`config.mk`:
```
export PLATFORM = ihp-sg13g2
export DESIGN_NAME = serial_frame_tx
export DESIGN_NICKNAME = d
export VERILOG_FILES = /design/src/rtl/serial_frame_tx.sv
export SDC_FILE = /design/constraint.sdc
export NUM_CORES = 1
export LEC_CHECK = 0
export ABC_CLOCK_PERIOD_IN_PS = 1200
export BUFFER_PORTS_ARGS = -buffer_cell sg13g2_buf_1
export CAP_MARGIN = 15
export CELL_PAD_IN_SITES_DETAIL_PLACEMENT = 0
export CELL_PAD_IN_SITES_GLOBAL_PLACEMENT = 1
export CORE_ASPECT_RATIO = 1.5
export CORE_MARGIN = 30
export CORE_UTILIZATION = 31
export DETAILED_ROUTE_END_ITERATION = 8
export PLACE_DENSITY_LB_ADDON = 0.1
export SYNTH_ARGS = -nofsm -noshare
export SYNTH_HDL_FRONTEND = slang
export SYNTH_SLANG_ARGS = --single-unit
```
`constraint.sdc`:
```
create_clock -name clock -period 1.2 [get_ports clock]
set_input_delay 0.12 -clock clock [delete_from_list [all_inputs] [get_ports clock]]
set_output_delay 0.12 -clock clock [all_outputs]
set_load 0.01 [all_outputs]
```
`src/rtl/serial_frame_tx.sv`:
```
// Parallel-in, serial-out frame transmitter: start bit (0), DATA_W data bits LSB first,
// stop bit (1), each bit held for BIT_CYCLES clocks. All outputs are registered.
module serial_frame_tx #(
  parameter int DATA_W     = 8,
  parameter int BIT_CYCLES = 4
) (
  input  logic              clock,
  input  logic              reset,
  input  logic              load,
  input  logic [DATA_W-1:0] data_in,
  output logic              serial_out,
  output logic              busy,
  output logic              done
);

  localparam int TW = (BIT_CYCLES > 1) ? $clog2(BIT_CYCLES) : 1;
  localparam int IW = (DATA_W > 1) ? $clog2(DATA_W) : 1;
  localparam logic [TW-1:0] TLAST = TW'(BIT_CYCLES - 1);
  localparam logic [IW-1:0] ILAST = IW'(DATA_W - 1);

  typedef enum logic [1:0] {IDLE, START, DATA, STOP} state_t;

  state_t            state_q;
  logic [DATA_W-1:0] sr_q;
  logic [TW-1:0]     tcnt_q;
  logic [IW-1:0]     bidx_q;
  logic              line_q;
  logic              busy_q;
  logic              done_q;

  logic              bit_end;
  logic [DATA_W-1:0] sr_sh;

  assign bit_end = (tcnt_q == TLAST);
  assign sr_sh   = sr_q >> 1;

  always_ff @(posedge clock) begin
    if (reset) begin
      state_q <= IDLE;
      sr_q    <= '0;
      tcnt_q  <= '0;
      bidx_q  <= '0;
      line_q  <= 1'b1;
      busy_q  <= 1'b0;
      done_q  <= 1'b0;
    end else begin
      done_q <= 1'b0;
      case (state_q)
        IDLE: begin
          line_q <= 1'b1;
          busy_q <= 1'b0;
          if (load) begin
            sr_q    <= data_in;
            tcnt_q  <= '0;
            state_q <= START;
            busy_q  <= 1'b1;
            line_q  <= 1'b0;
          end
        end
        START: begin
          if (bit_end) begin
            tcnt_q  <= '0;
            bidx_q  <= '0;
            state_q <= DATA;
            line_q  <= sr_q[0];
          end else begin
            tcnt_q <= tcnt_q + TW'(1);
          end
        end
        DATA: begin
          if (bit_end) begin
            sr_q   <= sr_sh;
            tcnt_q <= '0;
            if (bidx_q == ILAST) begin
              state_q <= STOP;
              line_q  <= 1'b1;
            end else begin
              bidx_q <= bidx_q + IW'(1);
              line_q <= sr_sh[0];
            end
          end else begin
            tcnt_q <= tcnt_q + TW'(1);
          end
        end
        STOP: begin
          // Frame completes here; the done pulse self-clears on the following edge.
          if (bit_end) begin
            tcnt_q  <= '0;
            state_q <= IDLE;
            busy_q  <= 1'b0;
            done_q  <= 1'b1;
          end else begin
            tcnt_q <= tcnt_q + TW'(1);
          end
        end
        default: begin
          state_q <= IDLE;
          line_q  <= 1'b1;
          busy_q  <= 1'b0;
        end
      endcase
    end
  end

  assign serial_out = line_q;
  assign busy       = busy_q;
  assign done       = done_q;

endmodule

```
==> results of run 1 <==
==> registers in the layout, summed over array words and instances (netlist names) <==
| register | count |
|---|---|
| bidx_q | 3 |
| tcnt_q | 2 |
| state_q | 2 |
| sr_q | 8 |
| serial_out | 1 |
| busy | 1 |
| done | 1 |
==> critical path, cell delays in order (launching register included) <==
cell,delay [ns]
dfrbpq_1,0.25
buf_2,0.15
nand2b_1,0.12
a21o_1,0.22
nor2_1,0.08
nor3_1,0.09
==> cell families after synthesis <==
logic type | after synthesis | synth area share, %
compound gates | 23 | 11.79
xor+xnor | 1 | 0.7547
buf+inv | 11 | 10.57
flops | 18 | 45.85
mux | 7 | 6.604
other cells | 1 | 0.3774
simple gates | 55 | 24.06
==> per-layer routing <==
layer	part of all wire (%)	vias to the layer above
Metal1	-	475
Metal2	64	341
Metal3	35	8
Metal4	0.91	0
Metal5	0	-
==> stage by stage <==
step / setup WS (ns) / utilization, % / hold WS, ns
2_1_floorplan: 0.3821 / - / 0.2302
3_3_place_gp: 0.1400 / 33.74 / 0.2863
3_5_place_dp: 0.1477 / 33.74 / 0.2903
4_1_cts: 0.1309 / 35.13 / 0.1172
5_1_grt: 0.04774 / 35.13 / 0.1371
6_report: 0.1592 / 35.13 / 0.1205
==> path summary, 6_finish.rpt <==
path                                 start         to  slack [ns]  depth (start not counted)
worst max-delay path            state_q[1]    sr_q[6]        0.16                          5
worst min-delay path            data_in[7]    sr_q[7]        0.12                          3
worst max register to register  state_q[1]    sr_q[6]        0.16                          5
worst min register to register   bidx_q[1]  bidx_q[1]        0.30                          2
==> placed cells by master, fill, tap and decap left out, drive strengths merged <==
cell type and count:
nand4 1, inv 6, xnor2 1, tiehi 18, nand3b 1, or2 2
nor2b 2, a21o 2, nor3 14, nand3 5, o21ai 8, a221oi 1
nand2 6, a21oi 12, dfrbpq 18, nand2b 3, mux2 7, buf 28
and2 1, nor2 20
==> area by class of cell <==
cell class | count | area share [%]
Inverter | 4 | 1.027
Tie cell | 18 | 6.164
Timing Repair Buffer | 23 | 8.048
Clock inverter | 2 | 0.5137
Multi-Input combinational cell | 86 | 39.21
Clock buffer | 5 | 3.425
Sequential cell | 18 | 41.61
==> power by group <==
part           switching [mW]  internal (mW)  total [mW]
Sequential             0.0139          0.845       0.859
Combinational          0.0542         0.0403      0.0945
Clock                   0.142          0.158       0.301
Total                   0.210           1.04        1.25
==> results.sh, run 1 <==
export IMPL_port_buffers=13
export IMPL_path_max_fanout=8
export IMPL_grt_pass1_vias=864
export IMPL_vias=824
export IMPL_clock_sinks=18
export IMPL_placed_area_um2=2036
export IMPL_skew_ns=0.005936
export IMPL_use_metal3_pct=3.604
export IMPL_crit_path_end_kind="flip-flop"
export IMPL_rows=25
export IMPL_fin_area_um2=2119
export IMPL_hold_viol_final=0
export IMPL_antenna_found_initial=0
export IMPL_io_pin_count=14
export IMPL_synth_cells=116
export IMPL_area_growth_pct=10.19
export IMPL_seq_area_frac_synth_pct=45.85
export IMPL_synth_ff_type="dfrbpq_1"
export IMPL_start_util_pct=31.88
export IMPL_seq_area_um2=881.8
export IMPL_cts_tree="built"
export IMPL_yosys_area_top_type="dfrbpq_1"
export IMPL_totalWireLength_mm=3.520
export IMPL_grt_usage_pct=2.684
export IMPL_power_mw=1.254
export IMPL_hp_class="input port to flip-flop"
export IMPL_drive_above_1_share_pct=6.410
export IMPL_synth_seq_cells=18
export IMPL_vias_per_cell=5.282
export IMPL_place_hpwl_mm=2.774
export IMPL_drc=0
export IMPL_final_nets=167
export IMPL_place_congestion=0.4725
export IMPL_grt_pass1_wl_mm=5.587
export IMPL_clock_latency_ns=0.19
export IMPL_htreeDepth=2
export IMPL_wl_metal2_mm=2.241
export IMPL_grt_ovfl_total=0
export IMPL_arrival_ns=1.09
export IMPL_ys_types=25
export IMPL_fmax_ghz=0.9608
export IMPL_n_antenna_cell=0
export IMPL_drtIter0Drc=28
export IMPL_die_area_um2=19450
export IMPL_die_h_um=156.5
export IMPL_p_per_area_nw_per_um2=591.6
export IMPL_dpl_cell_count=149
export IMPL_clk_pin_slew_ns=0.04
export IMPL_n_tap_cell=0
export IMPL_rsz0062_at_grt="no"
export IMPL_synth_area_leaders="dfrbpq_1 46%, nor2_1 7.2%, mux2_1 6.6%"
export IMPL_status="finished, final reports clean"
export IMPL_cts_root_buf="buf_4"
export IMPL_drv_fanout=0
export IMPL_cts_repair_resized=0
export IMPL_synth_area_um2=1923
export IMPL_route_metal4_wl_um=32
export IMPL_tightest_slew_ns=0.2360
export IMPL_maxCapViolCount=0
export IMPL_grt_use_metal2_pct=7.674
export IMPL_fp_dieW_um=124.3
export IMPL_ir_drop_v=0.002633
export IMPL_yosysWarningCount=1
export IMPL_multi_input_area_um2=831.0
export IMPL_finalMaxSlewViolations=0
export IMPL_postRouteAntennaNets=0
export IMPL_instances_no_fill=156
export IMPL_metal3WireLength_mm=1.245
export IMPL_cts_hold_buf=0
export IMPL_routedWlPerCell_um=22.56
export IMPL_cts_setup_buffers=0
export IMPL_nFillCells=418
export IMPL_busiest_layer="Metal2"
export IMPL_tns_ns=0
export IMPL_slew_headroom_pct=90.59
export IMPL_yosys_cell_count_top_type="nor2_1"
export IMPL_critical_path_class="flip-flop to flip-flop"
export IMPL_setup_viol=0
export IMPL_synth_common_cells="19 x nor2_1, 18 x dfrbpq_1, 14 x nor3_1"
export IMPL_p_leak_nw=246.8
export IMPL_core_area_um2=6033
export IMPL_cp_required_ns=1.25
export IMPL_cts_buffer_depth=2
export IMPL_layout_min_cycle_time_ns=1.041
export IMPL_finalCritPeriodShare_pct=86.73
export IMPL_dr_pass1_iters=4
export IMPL_cts_made_buffers=5
export IMPL_syn_avg_cell_area_um2=16.58
export IMPL_grt_max_degree=9
export IMPL_grt_use_metal4_pct=0
export IMPL_worstSetupStartpointType="flip-flop"
export IMPL_synth_top_cell_area_share_pct=45.85
(Power assumes the default switching activity.)
==> inputs of run 2 (changes only) <==
--- a/config.mk
+++ b/config.mk
@@ -10,7 +10,6 @@
 export CAP_MARGIN = 15
 export CELL_PAD_IN_SITES_DETAIL_PLACEMENT = 0
 export CELL_PAD_IN_SITES_GLOBAL_PLACEMENT = 1
-export CORE_ASPECT_RATIO = 1.5
 export CORE_MARGIN = 30
 export CORE_UTILIZATION = 31
 export DETAILED_ROUTE_END_ITERATION = 8
==> run 2 against run 1 <==
Effect of this change: global-route usage down 0.099 points; clock skew down 0.0019 ns; hold slack lost 0.0068 ns; count of clock-buffer cells in the layout unchanged; clock power increased by 2%; cell area down 0.26%; register-to-register slack worse by 0.05 ns; critical path type unchanged; critical endpoint is now state_q[1]; largest power group unchanged.
==> results.sh, run 2 (synthesis gave the netlist of run 1 again) <==
export IMPL_die_h_um=138.8
export IMPL_crit_path_end_kind="flip-flop"
export IMPL_grt_ovfl_total=0
export IMPL_io_pin_count=14
export IMPL_drv_fanout=0
export IMPL_cp_required_ns=1.26
export IMPL_status="finished, final reports clean"
export IMPL_fmax_ghz=0.9184
export IMPL_grt_pass1_wl_mm=5.500
export IMPL_n_antenna_cell=0
export IMPL_p_leak_nw=239.6
export IMPL_port_buffers=13
export IMPL_place_hpwl_mm=2.706
export IMPL_clk_pin_slew_ns=0.04
export IMPL_maxCapViolCount=0
export IMPL_rr_worst_depth=5
export IMPL_wl_metal2_mm=1.887
export IMPL_totalWireLength_mm=3.466
export IMPL_tightest_slew_ns=0.2541
export IMPL_ir_drop_v=0.002650
export IMPL_dr_pass1_iters=3
export IMPL_worstSetupStartpointType="flip-flop"
export IMPL_start_util_pct=32.52
export IMPL_finalMaxSlewViolations=0
export IMPL_cts_repair_resized=0
export IMPL_cts_made_buffers=5
export IMPL_setup_viol=0
export IMPL_final_nets=166
export IMPL_grt_usage_pct=2.585
export IMPL_cts_root_buf="buf_4"
export IMPL_power_mw=1.258
export IMPL_rsz0062_at_grt="no"
export IMPL_mostFrequentLayoutCells="19 x nor2_1, 19 x buf_1, 18 x dfrbpq_1, 18 x tiehi, 14 x nor3_1"
export IMPL_cts_tree="built"
export IMPL_place_congestion=0.4811
export IMPL_hold_viol_final=0
export IMPL_postRouteAntennaNets=0
export IMPL_skew_ns=0.004071
export IMPL_p_per_area_nw_per_um2=595.4
export IMPL_slew_headroom_pct=89.87
export IMPL_rr_startpoint="state_q[0]"
export IMPL_drtIter0Drc=34
export IMPL_metal3WireLength_mm=1.567
export IMPL_hp_class="input port to flip-flop"
export IMPL_r2r_end="state_q[1]"
export IMPL_tns_ns=0
export IMPL_arrival_ns=1.15
export IMPL_routedWlPerCell_um=22.36
export IMPL_layout_min_cycle_time_ns=1.089
export IMPL_hold_start="data_in[7]"
export IMPL_fp_dieW_um=138.8
export IMPL_finalCritPeriodShare_pct=90.74
export IMPL_area_growth_pct=9.906
export IMPL_cts_buffer_depth=2
export IMPL_drive_above_1_share_pct=7.097
export IMPL_hold_path_end="sr_q[7]"
export IMPL_n_tap_cell=0
export IMPL_fin_area_um2=2114
export IMPL_vias_per_cell=5.452
export IMPL_grt_max_degree=9
export IMPL_htreeDepth=2
export IMPL_drc=0
export IMPL_r2r_slack_ns=0.11
export IMPL_top_register="sr_q"
export IMPL_die_area_um2=19260
export IMPL_vias=845
export IMPL_largest_register_ffs=8
export IMPL_cts_hold_buf=0
export IMPL_critical_path_class="flip-flop to flip-flop"
export IMPL_hold_path_depth=3
export IMPL_placed_area_um2=2030
export IMPL_post_route_util_pct=35.74
export IMPL_path_max_fanout=8
export IMPL_clock_latency_ns=0.19
export IMPL_top_regs="sr_q x8, bidx_q x3"
export IMPL_route_metal4_wl_um=11
export IMPL_fin_hold_ws_ns=0.1138
export IMPL_antenna_found_initial=0
export IMPL_core_area_um2=5915
export IMPL_clock_sinks=18
export IMPL_rows=20
export IMPL_cts_setup_buffers=0
export IMPL_grt_pass1_vias=888
## run 2: worst max path at each step
stage / endpoint / cells after the start / start
global placement: state_q[1] / 5 / state_q[0]
global route: state_q[1] / 5 / state_q[0]
detailed placement: state_q[1] / 5 / state_q[0]
finish: state_q[1] / 5 / state_q[0]
CTS: state_q[1] / 5 / state_q[0]
floorplan: sr_q[0] / 6 / state_q[0]
## run 2: cell type report
cell class                 count  area, µm²
clock buffer                   5      72.58
tie                           18      130.6
clock inverter                 2      10.89
multi-input combinational     86      831.0
sequential                    18      881.8
timing repair buffer          22      165.1
fill                         409       3801
inverter                       4      21.77
## run 2: metal layers
layer	share of wire (%)	track usage, %	vias to the layer above
Metal1	-	-	469
Metal5	0	0	-
Metal4	0.32	0	0
Metal2	54	6.184	374
Metal3	45	4.350	2
## run 2: power by group
| part | internal (mW) | total [mW] | switching (mW) |
|---|---|---|---|
| registers | 0.844 | 0.859 | 0.0152 |
| clock network | 0.158 | 0.306 | 0.148 |
| logic | 0.0390 | 0.0928 | 0.0538 |
## run 2: critical path, stage by stage (launching register included)
cell      delay (ns)
dfrbpq_1        0.24
buf_2           0.15
buf_2           0.13
nand3_1         0.24
xnor2_1         0.15
nor2_1          0.06
## run 2: per-stage QoR
stage	cells	setup WS, ns
after global placement	148	0.07871
after floorplan	133	0.3821
after global routing	155	0.01406
after detailed placement	148	0.1354
final	155	0.1111
after CTS	155	0.1144
==> inputs of run 3 (changes only) <==
--- a/config.mk
+++ b/config.mk
@@ -8,10 +8,10 @@
 export ABC_CLOCK_PERIOD_IN_PS = 1200
 export BUFFER_PORTS_ARGS = -buffer_cell sg13g2_buf_1
 export CAP_MARGIN = 15
-export CELL_PAD_IN_SITES_DETAIL_PLACEMENT = 0
-export CELL_PAD_IN_SITES_GLOBAL_PLACEMENT = 1
+export CELL_PAD_IN_SITES_DETAIL_PLACEMENT = 2
+export CELL_PAD_IN_SITES_GLOBAL_PLACEMENT = 2
 export CORE_MARGIN = 30
-export CORE_UTILIZATION = 31
+export CORE_UTILIZATION = 41
 export DETAILED_ROUTE_END_ITERATION = 8
 export PLACE_DENSITY_LB_ADDON = 0.1
 export SYNTH_ARGS = -nofsm -noshare
==> run 3 against run 2 <==
Effect of this change: power is 5.7% lower; clock power is 22% lower; sequential power is 0.5% lower; routed wire length is 11% higher; cell count is 0.65% lower; core utilization is 9.0 points higher; clock skew is 0.0050 ns higher; combinational power hardly changed; critical path depth stayed put; count of clock-buffer cells in the layout stayed put; fmax is 1.9% higher; via count stayed put.
==> results.sh, run 3 (synthesis gave the netlist of run 1 again) <==
export IMPL_status="finished, final reports clean"
export IMPL_routedWlPerCell_um=24.98
export IMPL_start_util_pct=41.47
export IMPL_cp_required_ns=1.28
export IMPL_die_h_um=128.5
export IMPL_critical_path_class="flip-flop to flip-flop"
export IMPL_slew_headroom_pct=88.23
export IMPL_layout_min_cycle_time_ns=1.068
export IMPL_maxCapViolCount=0
export IMPL_finalCritPeriodShare_pct=89.01
export IMPL_dr_pass1_iters=4
export IMPL_vias_per_cell=5.487
export IMPL_place_congestion=0.4868
export IMPL_rows=18
export IMPL_cts_root_buf="buf_2"
export IMPL_fin_hold_ws_ns=0.1090
export IMPL_ir_drop_v=0.002988
export IMPL_grt_pass1_wl_mm=6.076
export IMPL_skew_ns=0.009105
export IMPL_drv_fanout=0
export IMPL_io_pin_count=14
export IMPL_worstSetupStartpointType="flip-flop"
export IMPL_drc=0
export IMPL_core_area_um2=4638
export IMPL_fmax_ghz=0.9362
export IMPL_hp_class="input port to flip-flop"
export IMPL_area_growth_pct=7.924
export IMPL_n_antenna_cell=0
export IMPL_cts_made_buffers=5
export IMPL_cts_buffer_depth=2
export IMPL_tightest_slew_ns=0.2951
export IMPL_hold_viol_final=0
export IMPL_cts_setup_buffers=0
export IMPL_htreeDepth=2
export IMPL_mostFrequentLayoutCells="20 x buf_1, 19 x nor2_1, 18 x dfrbpq_1, 18 x tiehi, 14 x nor3_1"
export IMPL_port_buffers=13
export IMPL_fp_dieW_um=128.5
export IMPL_clk_pin_slew_ns=0.07
export IMPL_cts_tree="built"
export IMPL_drtIter0Drc=57
export IMPL_wl_metal2_mm=2.039
export IMPL_place_hpwl_mm=3.006
export IMPL_grt_usage_pct=3.536
export IMPL_vias=845
export IMPL_path_buf_inv=1
export IMPL_postRouteAntennaNets=0
export IMPL_grt_pass1_vias=940
export IMPL_final_common_cell="buf_1"
export IMPL_grt_ovfl_total=0
export IMPL_p_leak_nw=159.9
export IMPL_totalWireLength_mm=3.847
export IMPL_rsz0062_at_grt="no"
export IMPL_crit_chain="buf_1 -> nand2b_1 -> a21o_1 -> nand2_1 -> a21oi_1"
export IMPL_clock_sinks=18
export IMPL_tns_ns=0
export IMPL_p_per_area_nw_per_um2=571.6
export IMPL_finalMaxSlewViolations=0
export IMPL_slowest_stage="dfrbpq_1"
export IMPL_setup_viol=0
export IMPL_antenna_found_initial=0
export IMPL_cp_top_family="compound AO/OA/AOI/OAI gates"
export IMPL_cts_repair_resized=0
export IMPL_final_nets=165
export IMPL_arrival_ns=1.14
export IMPL_drive_above_1_share_pct=5.844
export IMPL_top_regs="sr_q x8, bidx_q x3"
export IMPL_path_max_fanout=8
export IMPL_n_tap_cell=0
export IMPL_clock_latency_ns=0.21
export IMPL_route_metal4_wl_um=33
export IMPL_die_area_um2=16510
export IMPL_largest_register_ffs=8
export IMPL_slowest_delay_ns=0.27
export IMPL_metal3WireLength_mm=1.774
export IMPL_crit_path_end_kind="flip-flop"
export IMPL_grt_max_degree=9
export IMPL_cts_hold_buf=0
export IMPL_top_register="sr_q"
run 3: changes by cell type in the layout (fill, tap and decap cells not counted), sizes merged:
cell	delta
buf	-1
run 3: final timing paths:
path	start	endpoint	slack [ns]	depth (start not counted)
worst min register to register	bidx_q[1]	bidx_q[1]	0.32	2
worst min-delay path	data_in[7]	sr_q[7]	0.11	3
worst max register to register	state_q[1]	sr_q[7]	0.13	5
worst max-delay path	state_q[1]	sr_q[7]	0.13	5
run 3: layout make-up:
class	instances	area, µm²
inverters	4	21.77
fillers	331	2562
clock buffers	5	45.36
tie cells	18	130.6
flip-flops and latches	18	881.8
multi-input cells	86	831.0
clock inverters	2	10.89
repair buffers	21	154.2
run 3: per-layer routing:
layer,up-vias,track usage (%),part of all wire [%]
Metal1,465,-,-
Metal2,374,8.803,53
Metal3,6,5.689,46
Metal4,0,0,0.86
Metal5,-,0,0
run 3: power breakdown:
group / internal, mW / total, mW / switching (mW)
Combinational: 0.0380 / 0.0927 / 0.0546
Sequential: 0.840 / 0.855 / 0.0154
Clock: 0.0881 / 0.239 / 0.151
Total: 0.966 / 1.19 / 0.221
run 3: stage by stage:
stage               cells  utilization (%)  worst slack (ns)  total power [mW]  cell area (µm²)
floorplan             133                -            0.3821            0.9524             2047
global placement      147            43.54            0.1698            0.9582             2019
detailed placement    147            43.54            0.1375            0.9631             2019
CTS                   154            44.76            0.1023             1.198             2076
global route          154            44.76           0.02874             1.236             2076
finish                154            44.76            0.1319             1.186             2076
run 3: worst reg2reg max path, stage by stage, from the launching register on:
cell and delay [ns]:
dfrbpq_1 0.27, buf_1 0.14, nand2b_1 0.13, a21o_1 0.22, nand2_1 0.09, a21oi_1 0.08
